File: src/rtl/cpu_stall.sv
// -----------------------------------------------------------------------------
// cpu_stall
//
// Single-issue CPU core. Every non-memory instruction retires in one cycle.
// Loads and stores leave EXEC for MEM_WAIT and stay there until the data
// memory drops MEM_BUSYWAIT. The memory request (strobe, address, store data,
// load destination) is captured on entry to MEM_WAIT, so the request holds
// steady however long the memory stalls.
//
// Optional feature:
//   CPU_STALL_MULT_EN - when defined, opcode 0x0D (mult) writes the low
//                       DATA_W bits of rs1*rs2 to dest. When undefined, 0x0D
//                       is treated like any other undefined opcode (NOP).
//
// Parameters:
//   DATA_W      datapath / register width (8..32)
//   REG_ADDR_W  register index width (2**REG_ADDR_W registers)
//
// Ports:
//   CLK            rising-edge clock
//   RESET          synchronous, active-high reset
//   PC             address of the current instruction
//   INSTRUCTION    instruction at PC (combinational from PC)
//   MEM_READ       data-memory read strobe
//   MEM_WRITE      data-memory write strobe
//   MEM_ADDRESS    data-memory address
//   MEM_WRITEDATA  store data
//   MEM_READDATA   load data, valid while MEM_BUSYWAIT is low
//   MEM_BUSYWAIT   high while the memory access is still in progress
// -----------------------------------------------------------------------------
module cpu_stall #(
    parameter int DATA_W     = 8,
    parameter int REG_ADDR_W = 3
) (
    input  logic              CLK,
    input  logic              RESET,
    output logic [31:0]       PC,
    input  logic [31:0]       INSTRUCTION,
    output logic              MEM_READ,
    output logic              MEM_WRITE,
    output logic [DATA_W-1:0] MEM_ADDRESS,
    output logic [DATA_W-1:0] MEM_WRITEDATA,
    input  logic [DATA_W-1:0] MEM_READDATA,
    input  logic              MEM_BUSYWAIT
);

    localparam int         NUM_REGS = 1 << REG_ADDR_W;
    localparam logic [7:0] DW8      = 8'(DATA_W);

    localparam logic [7:0] OP_LOADI = 8'h00;
    localparam logic [7:0] OP_MOV   = 8'h01;
    localparam logic [7:0] OP_ADD   = 8'h02;
    localparam logic [7:0] OP_SUB   = 8'h03;
    localparam logic [7:0] OP_AND   = 8'h04;
    localparam logic [7:0] OP_OR    = 8'h05;
    localparam logic [7:0] OP_J     = 8'h06;
    localparam logic [7:0] OP_BEQ   = 8'h07;
    localparam logic [7:0] OP_BNE   = 8'h08;
    localparam logic [7:0] OP_ROR   = 8'h09;
    localparam logic [7:0] OP_SLL   = 8'h0A;
    localparam logic [7:0] OP_SRL   = 8'h0B;
    localparam logic [7:0] OP_SRA   = 8'h0C;
`ifdef CPU_STALL_MULT_EN
    localparam logic [7:0] OP_MULT  = 8'h0D;
`endif
    localparam logic [7:0] OP_LWD   = 8'h0E;
    localparam logic [7:0] OP_LWI   = 8'h0F;
    localparam logic [7:0] OP_SWD   = 8'h10;
    localparam logic [7:0] OP_SWI   = 8'h11;

    typedef enum logic {
        EXEC     = 1'b0,
        MEM_WAIT = 1'b1
    } state_t;

    // ---------------- state ----------------
    state_t                state_q, state_d;
    logic [31:0]           pc_q, pc_d;
    logic [DATA_W-1:0]     regs_q [NUM_REGS];

    // Memory request captured when leaving EXEC
    logic [DATA_W-1:0]     mem_addr_q,  mem_addr_d;
    logic [DATA_W-1:0]     mem_wdata_q, mem_wdata_d;
    logic                  mem_load_q,  mem_load_d;
    logic                  mem_store_q, mem_store_d;
    logic [REG_ADDR_W-1:0] mem_dest_q,  mem_dest_d;

    // Register-file write port (one write per cycle at most)
    logic                  rf_we;
    logic [REG_ADDR_W-1:0] rf_waddr;
    logic [DATA_W-1:0]     rf_wdata;

    // ---------------- decode ----------------
    logic [7:0]            opcode, offset, imm8;
    logic [REG_ADDR_W-1:0] dest_idx, rs1_idx, rs2_idx;
    logic [DATA_W-1:0]     rs1_val, rs2_val, imm_val;

    assign opcode   = INSTRUCTION[31:24];
    assign offset   = INSTRUCTION[23:16];
    assign imm8     = INSTRUCTION[7:0];
    assign dest_idx = INSTRUCTION[16 +: REG_ADDR_W];
    assign rs1_idx  = INSTRUCTION[8  +: REG_ADDR_W];
    assign rs2_idx  = INSTRUCTION[0  +: REG_ADDR_W];
    assign rs1_val  = regs_q[rs1_idx];
    assign rs2_val  = regs_q[rs2_idx];
    assign imm_val  = DATA_W'(imm8);

    // Upper bits of the rs1 field carry no meaning for a small register file.
    generate
        if (REG_ADDR_W < 8) begin : g_rs1_pad
            logic unused_rs1_hi;
            assign unused_rs1_hi = ^INSTRUCTION[15:8+REG_ADDR_W];
        end
    endgenerate

    // ---------------- next-PC candidates ----------------
    logic [31:0] pc_plus4, branch_target;
    assign pc_plus4      = pc_q + 32'd4;
    assign branch_target = pc_plus4 + {{22{offset[7]}}, offset, 2'b00};

    // ---------------- shifter ----------------
    // The arithmetic shift is kept in its own signed net: folding it into a
    // ternary with an unsigned arm would silently turn it into a logical shift.
    logic signed [DATA_W-1:0] sra_raw;
    logic [7:0]               rot_amt;
    logic [DATA_W-1:0]        ror_res;

    assign sra_raw = $signed(rs1_val) >>> imm8;
    assign rot_amt = imm8 % DW8;
    // A shift by the full width yields zero, so rot_amt==0 needs no special case.
    assign ror_res = (rs1_val >> rot_amt) | (rs1_val << (DW8 - rot_amt));

    // ---------------- EXEC-stage decode ----------------
    logic              exec_we;
    logic [DATA_W-1:0] exec_wdata;
    logic [31:0]       exec_pc;
    logic              exec_load, exec_store;
    logic [DATA_W-1:0] exec_addr;

    always_comb begin
        exec_we    = 1'b0;
        exec_wdata = '0;
        exec_pc    = pc_plus4;
        exec_load  = 1'b0;
        exec_store = 1'b0;
        exec_addr  = rs2_val;
        case (opcode)
            OP_LOADI: begin exec_we = 1'b1; exec_wdata = imm_val;           end
            // mov copies rs1
            OP_MOV:   begin exec_we = 1'b1; exec_wdata = rs1_val;           end
            OP_ADD:   begin exec_we = 1'b1; exec_wdata = rs1_val + rs2_val; end
            OP_SUB:   begin exec_we = 1'b1; exec_wdata = rs1_val - rs2_val; end
            OP_AND:   begin exec_we = 1'b1; exec_wdata = rs1_val & rs2_val; end
            OP_OR:    begin exec_we = 1'b1; exec_wdata = rs1_val | rs2_val; end
            OP_J:     exec_pc = branch_target;
            OP_BEQ:   if (rs1_val == rs2_val) exec_pc = branch_target;
            OP_BNE:   if (rs1_val != rs2_val) exec_pc = branch_target;
            OP_ROR:   begin exec_we = 1'b1; exec_wdata = ror_res; end
            OP_SLL:   begin
                exec_we    = 1'b1;
                exec_wdata = (imm8 >= DW8) ? '0 : (rs1_val << imm8);
            end
            OP_SRL:   begin
                exec_we    = 1'b1;
                exec_wdata = (imm8 >= DW8) ? '0 : (rs1_val >> imm8);
            end
            OP_SRA:   begin
                exec_we    = 1'b1;
                exec_wdata = (imm8 >= DW8) ? {DATA_W{rs1_val[DATA_W-1]}}
                                           : DATA_W'(sra_raw);
            end
`ifdef CPU_STALL_MULT_EN
            OP_MULT:  begin exec_we = 1'b1; exec_wdata = rs1_val * rs2_val; end
`endif
            OP_LWD:   begin exec_load  = 1'b1; exec_addr = rs2_val; end
            OP_LWI:   begin exec_load  = 1'b1; exec_addr = imm_val; end
            OP_SWD:   begin exec_store = 1'b1; exec_addr = rs2_val; end
            OP_SWI:   begin exec_store = 1'b1; exec_addr = imm_val; end
            default:  ; // undefined opcode: plain PC+4, no write
        endcase
    end

    // ---------------- FSM next state ----------------
    always_comb begin
        state_d     = state_q;
        pc_d        = pc_q;
        rf_we       = 1'b0;
        rf_waddr    = dest_idx;
        rf_wdata    = exec_wdata;
        mem_addr_d  = mem_addr_q;
        mem_wdata_d = mem_wdata_q;
        mem_load_d  = mem_load_q;
        mem_store_d = mem_store_q;
        mem_dest_d  = mem_dest_q;
        case (state_q)
            EXEC: begin
                if (exec_load || exec_store) begin
                    // PC holds; the request is frozen for the wait phase
                    state_d     = MEM_WAIT;
                    mem_addr_d  = exec_addr;
                    mem_wdata_d = rs1_val;
                    mem_load_d  = exec_load;
                    mem_store_d = exec_store;
                    mem_dest_d  = dest_idx;
                end else begin
                    rf_we = exec_we;
                    pc_d  = exec_pc;
                end
            end
            MEM_WAIT: begin
                if (!MEM_BUSYWAIT) begin
                    state_d = EXEC;
                    pc_d    = pc_plus4;
                    if (mem_load_q) begin
                        rf_we    = 1'b1;
                        rf_waddr = mem_dest_q;
                        rf_wdata = MEM_READDATA;
                    end
                end
            end
        endcase
    end

    // ---------------- sequential state ----------------
    always_ff @(posedge CLK) begin
        if (RESET) begin
            state_q     <= EXEC;
            pc_q        <= '0;
            mem_addr_q  <= '0;
            mem_wdata_q <= '0;
            mem_load_q  <= 1'b0;
            mem_store_q <= 1'b0;
            mem_dest_q  <= '0;
            for (int i = 0; i < NUM_REGS; i++) begin
                regs_q[i] <= '0;
            end
        end else begin
            state_q     <= state_d;
            pc_q        <= pc_d;
            mem_addr_q  <= mem_addr_d;
            mem_wdata_q <= mem_wdata_d;
            mem_load_q  <= mem_load_d;
            mem_store_q <= mem_store_d;
            mem_dest_q  <= mem_dest_d;
            if (rf_we) begin
                regs_q[rf_waddr] <= rf_wdata;
            end
        end
    end

    // ---------------- outputs ----------------
    assign PC = pc_q;

    // Strobes are combinational so the memory sees the request in the issuing
    // cycle, and drop in the completing cycle. RESET masks them immediately,
    // which also abandons an in-flight access.
    always_comb begin
        MEM_ADDRESS   = exec_addr;
        MEM_WRITEDATA = rs1_val;
        MEM_READ      = exec_load;
        MEM_WRITE     = exec_store;
        if (state_q == MEM_WAIT) begin
            MEM_ADDRESS   = mem_addr_q;
            MEM_WRITEDATA = mem_wdata_q;
            MEM_READ      = mem_load_q  & MEM_BUSYWAIT;
            MEM_WRITE     = mem_store_q & MEM_BUSYWAIT;
        end
        if (RESET) begin
            MEM_READ  = 1'b0;
            MEM_WRITE = 1'b0;
        end
    end

endmodule

File: config.mk
export PLATFORM = asap7
export DESIGN_NAME = cpu_stall
export DESIGN_NICKNAME = d
export VERILOG_FILES = /design/src/rtl/cpu_stall.sv
export SDC_FILE = /design/constraint.sdc
export NUM_CORES = 1
export LEC_CHECK = 0
export ABC_AREA = 0
export BUFFER_PORTS_ARGS = -buffer_cell BUFx4_ASAP7_75t_R
export CAP_MARGIN = 20
export CORE_AREA = 0.5 0.5 27.1 27.3
export CORNER = TC
export CTS_BUF_LIST = BUFx16f_ASAP7_75t_R
export DETAILED_ROUTE_END_ITERATION = 12
export DIE_AREA = 0 0 27.6 27.8
export SYNTH_ARGS = -nofsm -noshare
export SYNTH_HDL_FRONTEND = slang
export SYNTH_SLANG_ARGS = --single-unit
File: constraint.sdc
# times in ps, capacitances in fF
create_clock -name CLK -period 896 [get_ports CLK]
set_input_delay 44.8 -clock CLK [delete_from_list [all_inputs] [get_ports CLK]]
set_output_delay 44.8 -clock CLK [all_outputs]
set_load 2 [all_outputs]
==> results of run 1 <==
cell usage after synthesis (7+ instances only):
cell      instances
OA21x2           65
OAI21x1          15
XNOR2x2          67
XOR2x2           10
DFFHQNx1        116
OR4x1            24
BUFx3            10
AND2x2           88
OR2x2            30
NOR3x1           13
OA31x2           11
MAJx2            12
OR5x1            11
AOI211x1          7
OA211x2          94
AND4x1           29
FAx1              7
AO221x1          22
AO21x1          160
AO32x1           24
NOR2x1           55
AND3x1           76
INVx1           188
AOI21x1          18
OR3x1           163
NAND2x1         118
AND5x1           11
BUFx2           105
AO22x1           13
per-layer routing:
layer / GRT usage, % / vias to the layer above / wire length, um
M4: 1.684 / 102 / 411
M7: 0 / - / 0
M6: 0 / 0 / 0
M2: 17.73 / 8134 / 1908
M1: - / 5631 / -
M5: 1.542 / 0 / 95
M3: 14.37 / 886 / 2263
cells by family (layout without fill, tap and decap cells):
group,count (synthesis),in the layout,synth area share [%]
simple gates,624,624,32.69
other cells,1,2,0.02495
flops,116,116,19.30
buf+inv,306,316,9.790
fa+ha+maj,19,19,1.714
xor+xnor,81,81,7.445
compound gates,453,453,29.04
worst max-delay path, delay by kind of cell:
kind / cells / cell delay (ps)
buffers and inverters: 6 / 166
adders and majority gates: 5 / 161
AOI/OAI and AO/OA: 8 / 251
and+or+nand+nor: 4 / 119
cell type report:
class | instances | area (um2)
clock buffers | 19 | 6.094
clock inverters | 13 | 1.997
fillers | 3219 | 517.4
inverters | 188 | 8.223
multi-input cells | 1177 | 124.3
flip-flops and latches | 116 | 33.83
well taps | 248 | 7.232
tie cells | 2 | 0.08748
repair buffers | 96 | 9.637
worst min path at each step:
stage | start | to | slack [ps] | cells past startpoint
floorplan | INSTRUCTION[17] | mem_dest_q[1] | 64 | 1
global placement | mem_store_q | mem_store_q | 69 | 2
detailed placement | mem_store_q | mem_store_q | 71 | 2
CTS | INSTRUCTION[17] | mem_dest_q[1] | 26 | 2
global route | INSTRUCTION[17] | mem_dest_q[1] | 27 | 2
finish | INSTRUCTION[17] | mem_dest_q[1] | 32 | 2
cells in the final DEF (no fill, tap or decap), types with 13 or more instances in the layout:
master	count
BUFx16f	19
XNOR2x2	67
AO22x1	13
AO21x1	160
OR2x2	30
AND2x2	88
AND3x1	76
AND4x1	29
OA211x2	94
OA21x2	65
OAI21x1	15
OR3x1	163
INVx1	188
DFFHQNx1	116
NAND2x1	118
AO32x1	24
NOR3x1	13
OR4x1	24
AOI21x1	18
NOR2x1	55
BUFx4	85
AO221x1	22
power by group:
| group | internal, mW | total (mW) | switching [mW] |
|---|---|---|---|
| combinational | 0.0638 | 0.132 | 0.0677 |
| sequential | 0.157 | 0.161 | 0.00345 |
| clock | 0.154 | 0.246 | 0.0924 |
| total | 0.375 | 0.539 | 0.164 |
flip-flops by register name, summed over array words and instances, names as in the netlist:
name         flops
mem_addr_q       8
mem_wdata_q      8
mem_dest_q       3
mem_store_q      1
regs_q          64
PC              30
mem_load_q       1
state_q          1
per-stage QoR:
step / hold WS [ps] / setup WS (ps) / instance area (um2)
after floorplan: 64.20 / 238.8 / 175.3
after global placement: 69.03 / 137.3 / 183.3
after detailed placement: 70.93 / 143.4 / 183.3
after CTS: 26.25 / 207.1 / 191.3
after global routing: 27.05 / 163.4 / 191.3
final: 31.69 / 183.7 / 191.3
==> impl_metrics.toml, run 1 <==
[setup_path]
ff2ff_setup_slack_ps = 223
ff2ff_path_depth = 22
cp-start-kind = "primary input"
worstPathMaxFanout = 40
cp-endpoint = "regs_q[4][5]"
crit_chain = "BUFx4, INVx1, BUFx3, OA211x2, OR3x1, AND2x2, AND2x2, FAx1, INVx1, FAx1, INVx1, MAJx2, FAx1, FAx1, INVx1, AO32x1, AO21x1, AO221x1, OR4x1, AO21x1, AO21x1, AO21x1, AO21x1"
critPathMaxStageDelay_ps = 54
cp-end-kind = "flip-flop"
crit_type = "primary input to flip-flop"
arrival_ps = 764
r2r_end = "regs_q[4][5]"
cp.required_ps = 948
critPathSlowestCell = "FAx1"
critPathMostFrequentCell = "AO21x1"
regToRegStartpoint = "regs_q[7][0]"
startpoint = "INSTRUCTION[1]"

[floorplanning]
num_rows = 99
die-width_um = 27.60
io_pins = 93
dieArea_um2 = 767.3
die_h_um = 27.80
start_util_pct = 24.73
core-area_um2 = 708.7

[status]
status = "finished clean"

[yosys]
synth_area_um2 = 175.3
synth_top_area_share_pct = 19.30
ys_seq_elements = 116
synth_warnings = 1
synth_seq_area_share_pct = 19.30
synth.area.top_cells = "DFFHQNx1 (19%), OR3x1 (8.1%), AO21x1 (8.0%), OA211x2 (6.3%), XNOR2x2 (6.1%)"
synth_cell_types = 46
syn_avg_cell_area_um2 = 0.1096
syn_inst = 1600
synthArstFlopShare_pct = 0
yosysTopAreaCell = "DFFHQNx1"
ys.flop_type = "DFFHQNx1"

[layout]
fin_nets = 1648
final_layout_size_suffix_gt1_share_pct = 32.15
final_util_pct = 27.00
area_growth_pct = 9.166
final_cell_count_no_fill = 1859
antenna_cells = 0

[drt]
drt_pass1_iterations = 4
wl_mm = 4.679
ant_nets = 0
wl_per_cell_um = 2.517
vias_per_cell = 7.936
num_vias = 14753
initialDrtViolationCount = 449
drc_errors = 0

[global_route]
grt_pass1_wl_mm = 7.079
grt_pass1_vias = 12967
grt_use_total_pct = 7.270
grt_max_degree = 67
grt_overflow = 0

[clock_tree]
cts.sinks = 116
htree_levels = 4
cts.clk_slew.worst_paths_ps = 12
cts_resized = 0
holdBufCountCts = 0
clock_latency_ps = 65
cts_tree = "done"
cts-root-buf = "BUFx16f"
cts_buffers = 17
postCtsSetupBuffers = 0
clockBufferDepth = 2

[sta]
relSlewSlack_pct = 32.46
fmax_mhz = 1404
min_period_over_period_pct = 79.50
layout_min_cycle_time_ps = 712.3
setup_violations = 0
rsz0062_at_grt = "false"
drv_slew = 0
worst_pin_slew_ps = 216.1
clock_skew_ps = 9.859
timing_hold_violations_final = 0
tns_ps = 0

[place]
dp_cells = 1827
gp_congestion = 0.5925
hpwl_mm = 3.446
io_buffers = 85

[hold_path]
hold_path.class = "primary input to flip-flop"

[power_and_ir_drop]
ir_drop_uv = 1883
power.leakage_nw = 183.0
finalPower_mw = 0.5385
powerDensity_nw_per_um2 = 2814

[job]
cap_violations = 0
Note: power is estimated with default switching activity, not from simulation.
==> run 2, diff against run 1 <==
clock period = 720 ps   (was 896 ps; I/O delays follow)
==> run 2 against run 1 <==
Final cell count up 0.65%. Critical path depth down 2. First-iteration DRC count up 13%. Combinational power up 25%. Via count up 1.7%. Wire length up 2.0%. Non-clock buffer count up 12. Power up 26%. Clock skew up 2.5 ps. Sequential cell count unchanged. Global-route usage up 0.11 points. Clock power up 28%. Critical path type is now flip-flop to flip-flop. Largest cell class unchanged. Largest power group unchanged. Highest routed layer unchanged.
==> impl_metrics.toml, run 2 (same netlist as run 1, synthesis figures left out) <==
[sta]
worst_pin_slew_ps = 194.0
timing_hold_violations_final = 0
drv_slew = 0
tns_ps = 0
fmax_mhz = 1526
setup_violations = 0
layout_min_cycle_time_ps = 655.4
relSlewSlack_pct = 39.37
min_period_over_period_pct = 91.03
rsz0062_at_grt = "false"
clock_skew_ps = 12.40

[layout]
area_growth_pct = 10.21
mostFrequentLayoutCells = "INVx1 (188), OR3x1 (163), AO21x1 (160), NAND2x1 (118), DFFHQNx1 (116)"
final_layout_size_suffix_gt1_share_pct = 32.66
antenna_cells = 0
fin_nets = 1660
largest_register_ffs = 64
final_common_cell = "INVx1"
seqCellArea_um2 = 33.83
regMostFlops = "regs_q"
multi_input_area_um2 = 124.3
n_fill_cell = 3180

[floorplanning]
io_pins = 93
dieArea_um2 = 767.3
start_util_pct = 24.73
die_h_um = 27.80
core-area_um2 = 708.7
die-width_um = 27.60
num_rows = 99

[clock_tree]
clock_latency_ps = 67
postCtsSetupBuffers = 0
cts_buffers = 17
htree_levels = 4
cts_resized = 0
holdBufCountCts = 0
cts-root-buf = "BUFx16f"
cts.sinks = 116
clockBufferDepth = 2
cts_tree = "done"
cts.clk_slew.worst_paths_ps = 12

[drt]
m2_length_mm = 1.845
wl_m4_um = 459
drt_pass1_iterations = 4
drc_errors = 0
initialDrtViolationCount = 508
wl_mm = 4.771
m3WireLength_mm = 2.357
vias_per_cell = 8.017
num_vias = 14999
wl_per_cell_um = 2.550
ant_nets = 0

[setup_path]
crit_chain = "NAND2x1, OA211x2, OR3x1, AND2x2, AND2x2, FAx1, INVx1, FAx1, INVx1, MAJx2, FAx1, FAx1, INVx1, AO32x1, AO21x1, AO221x1, OR4x1, AO21x1, AO21x1, AO21x1, AO21x1"
startpoint = "regs_q[1][0]"
cp_top_family = "compound AO/OA/AOI/OAI gates"
worstPathMaxFanout = 8
cp-end-kind = "flip-flop"
arrival_ps = 712
critPathMaxStageDelay_ps = 61
cp.required_ps = 776
cp-start-kind = "flip-flop"
regToRegStartpoint = "regs_q[1][0]"
worst-path-buf-inv = 3
critPathMostFrequentCell = "AO21x1"
crit_type = "flip-flop to flip-flop"
critPathSlowestCell = "DFFHQNx1"

[place]
hpwl_mm = 3.549
io_buffers = 85
gp_congestion = 0.6084

[global_route]
grt_pass1_wl_mm = 7.197
grt_max_degree = 71
grt_pass1_vias = 13096
grt_use_total_pct = 7.378
grt_overflow = 0

[hold_path]
worstHoldStart = "RESET"
hold_path.class = "primary input to flip-flop"

[status]
status = "finished clean"

[power_and_ir_drop]
ir_drop_uv = 2872
power.leakage_nw = 185.1
powerDensity_nw_per_um2 = 3521
finalPower_mw = 0.6802

[job]
cap_violations = 0
==> run 2: cell count changes in the layout (fill, tap and decap cells not counted), sizes merged <==
cell / delta
BUF: +13
CKINVDC: +2
INV: -3
==> run 2: power breakdown <==
group / internal, mW / switching (mW) / total, mW
logic: 0.0807 / 0.0841 / 0.165
registers: 0.196 / 0.00435 / 0.200
clock network: 0.199 / 0.116 / 0.315
==> run 2: cell type report <==
| cell class | instances | area share [%] |
|---|---|---|
| Tap cell | 248 | 3.744 |
| Timing Repair Buffer | 108 | 5.623 |
| Sequential cell | 116 | 17.51 |
| Tie cell | 2 | 0.04529 |
| Clock inverter | 12 | 1.177 |
| Multi-Input combinational cell | 1177 | 64.32 |
| Clock buffer | 20 | 3.321 |
| Inverter | 188 | 4.257 |
==> run 2: worst paths after layout <==
path                                     end  slack [ps]  depth (start not counted)
worst max-delay path            regs_q[6][5]          65                         21
worst min-delay path            regs_q[2][0]          20                          4
worst max register to register  regs_q[6][5]          65                         21
worst min register to register   mem_store_q          71                          2
==> run 2: routing by layer <==
| metal | track usage (%) | share of wire (%) |
|---|---|---|
| M2 | 17.40 | 39 |
| M3 | 14.87 | 49 |
| M4 | 1.870 | 9.6 |
| M5 | 1.683 | 2.3 |
| M6 | 0 | 0 |
| M7 | 0 | 0 |
==> run 2: worst reg2reg max path: stages (launching register included) <==
cell	delay, ps
DFFHQNx1	61
NAND2x1	12
OA211x2	39
OR3x1	34
AND2x2	24
AND2x2	21
FAx1	20
INVx1	19
FAx1	24
INVx1	20
MAJx2	32
FAx1	34
FAx1	53
INVx1	12
AO32x1	31
AO21x1	23
AO221x1	31
OR4x1	37
AO21x1	23
AO21x1	22
AO21x1	40
AO21x1	34
==> run 2: metrics by stage <==
step / setup WS (ps) / hold WS [ps] / util [%] / cells / instance area (um2)
2_1_floorplan: 71.56 / 55.40 / - / 1601 / 175.3
3_3_place_gp: 36.15 / 68.70 / 26.03 / 1839 / 184.5
3_5_place_dp: 37.11 / 69.69 / 26.03 / 1839 / 184.5
4_1_cts: 69.66 / 13.60 / 27.26 / 1871 / 193.2
5_1_grt: 43.57 / 17.11 / 27.26 / 1871 / 193.2
6_report: 64.57 / 20.13 / 27.26 / 1871 / 193.2
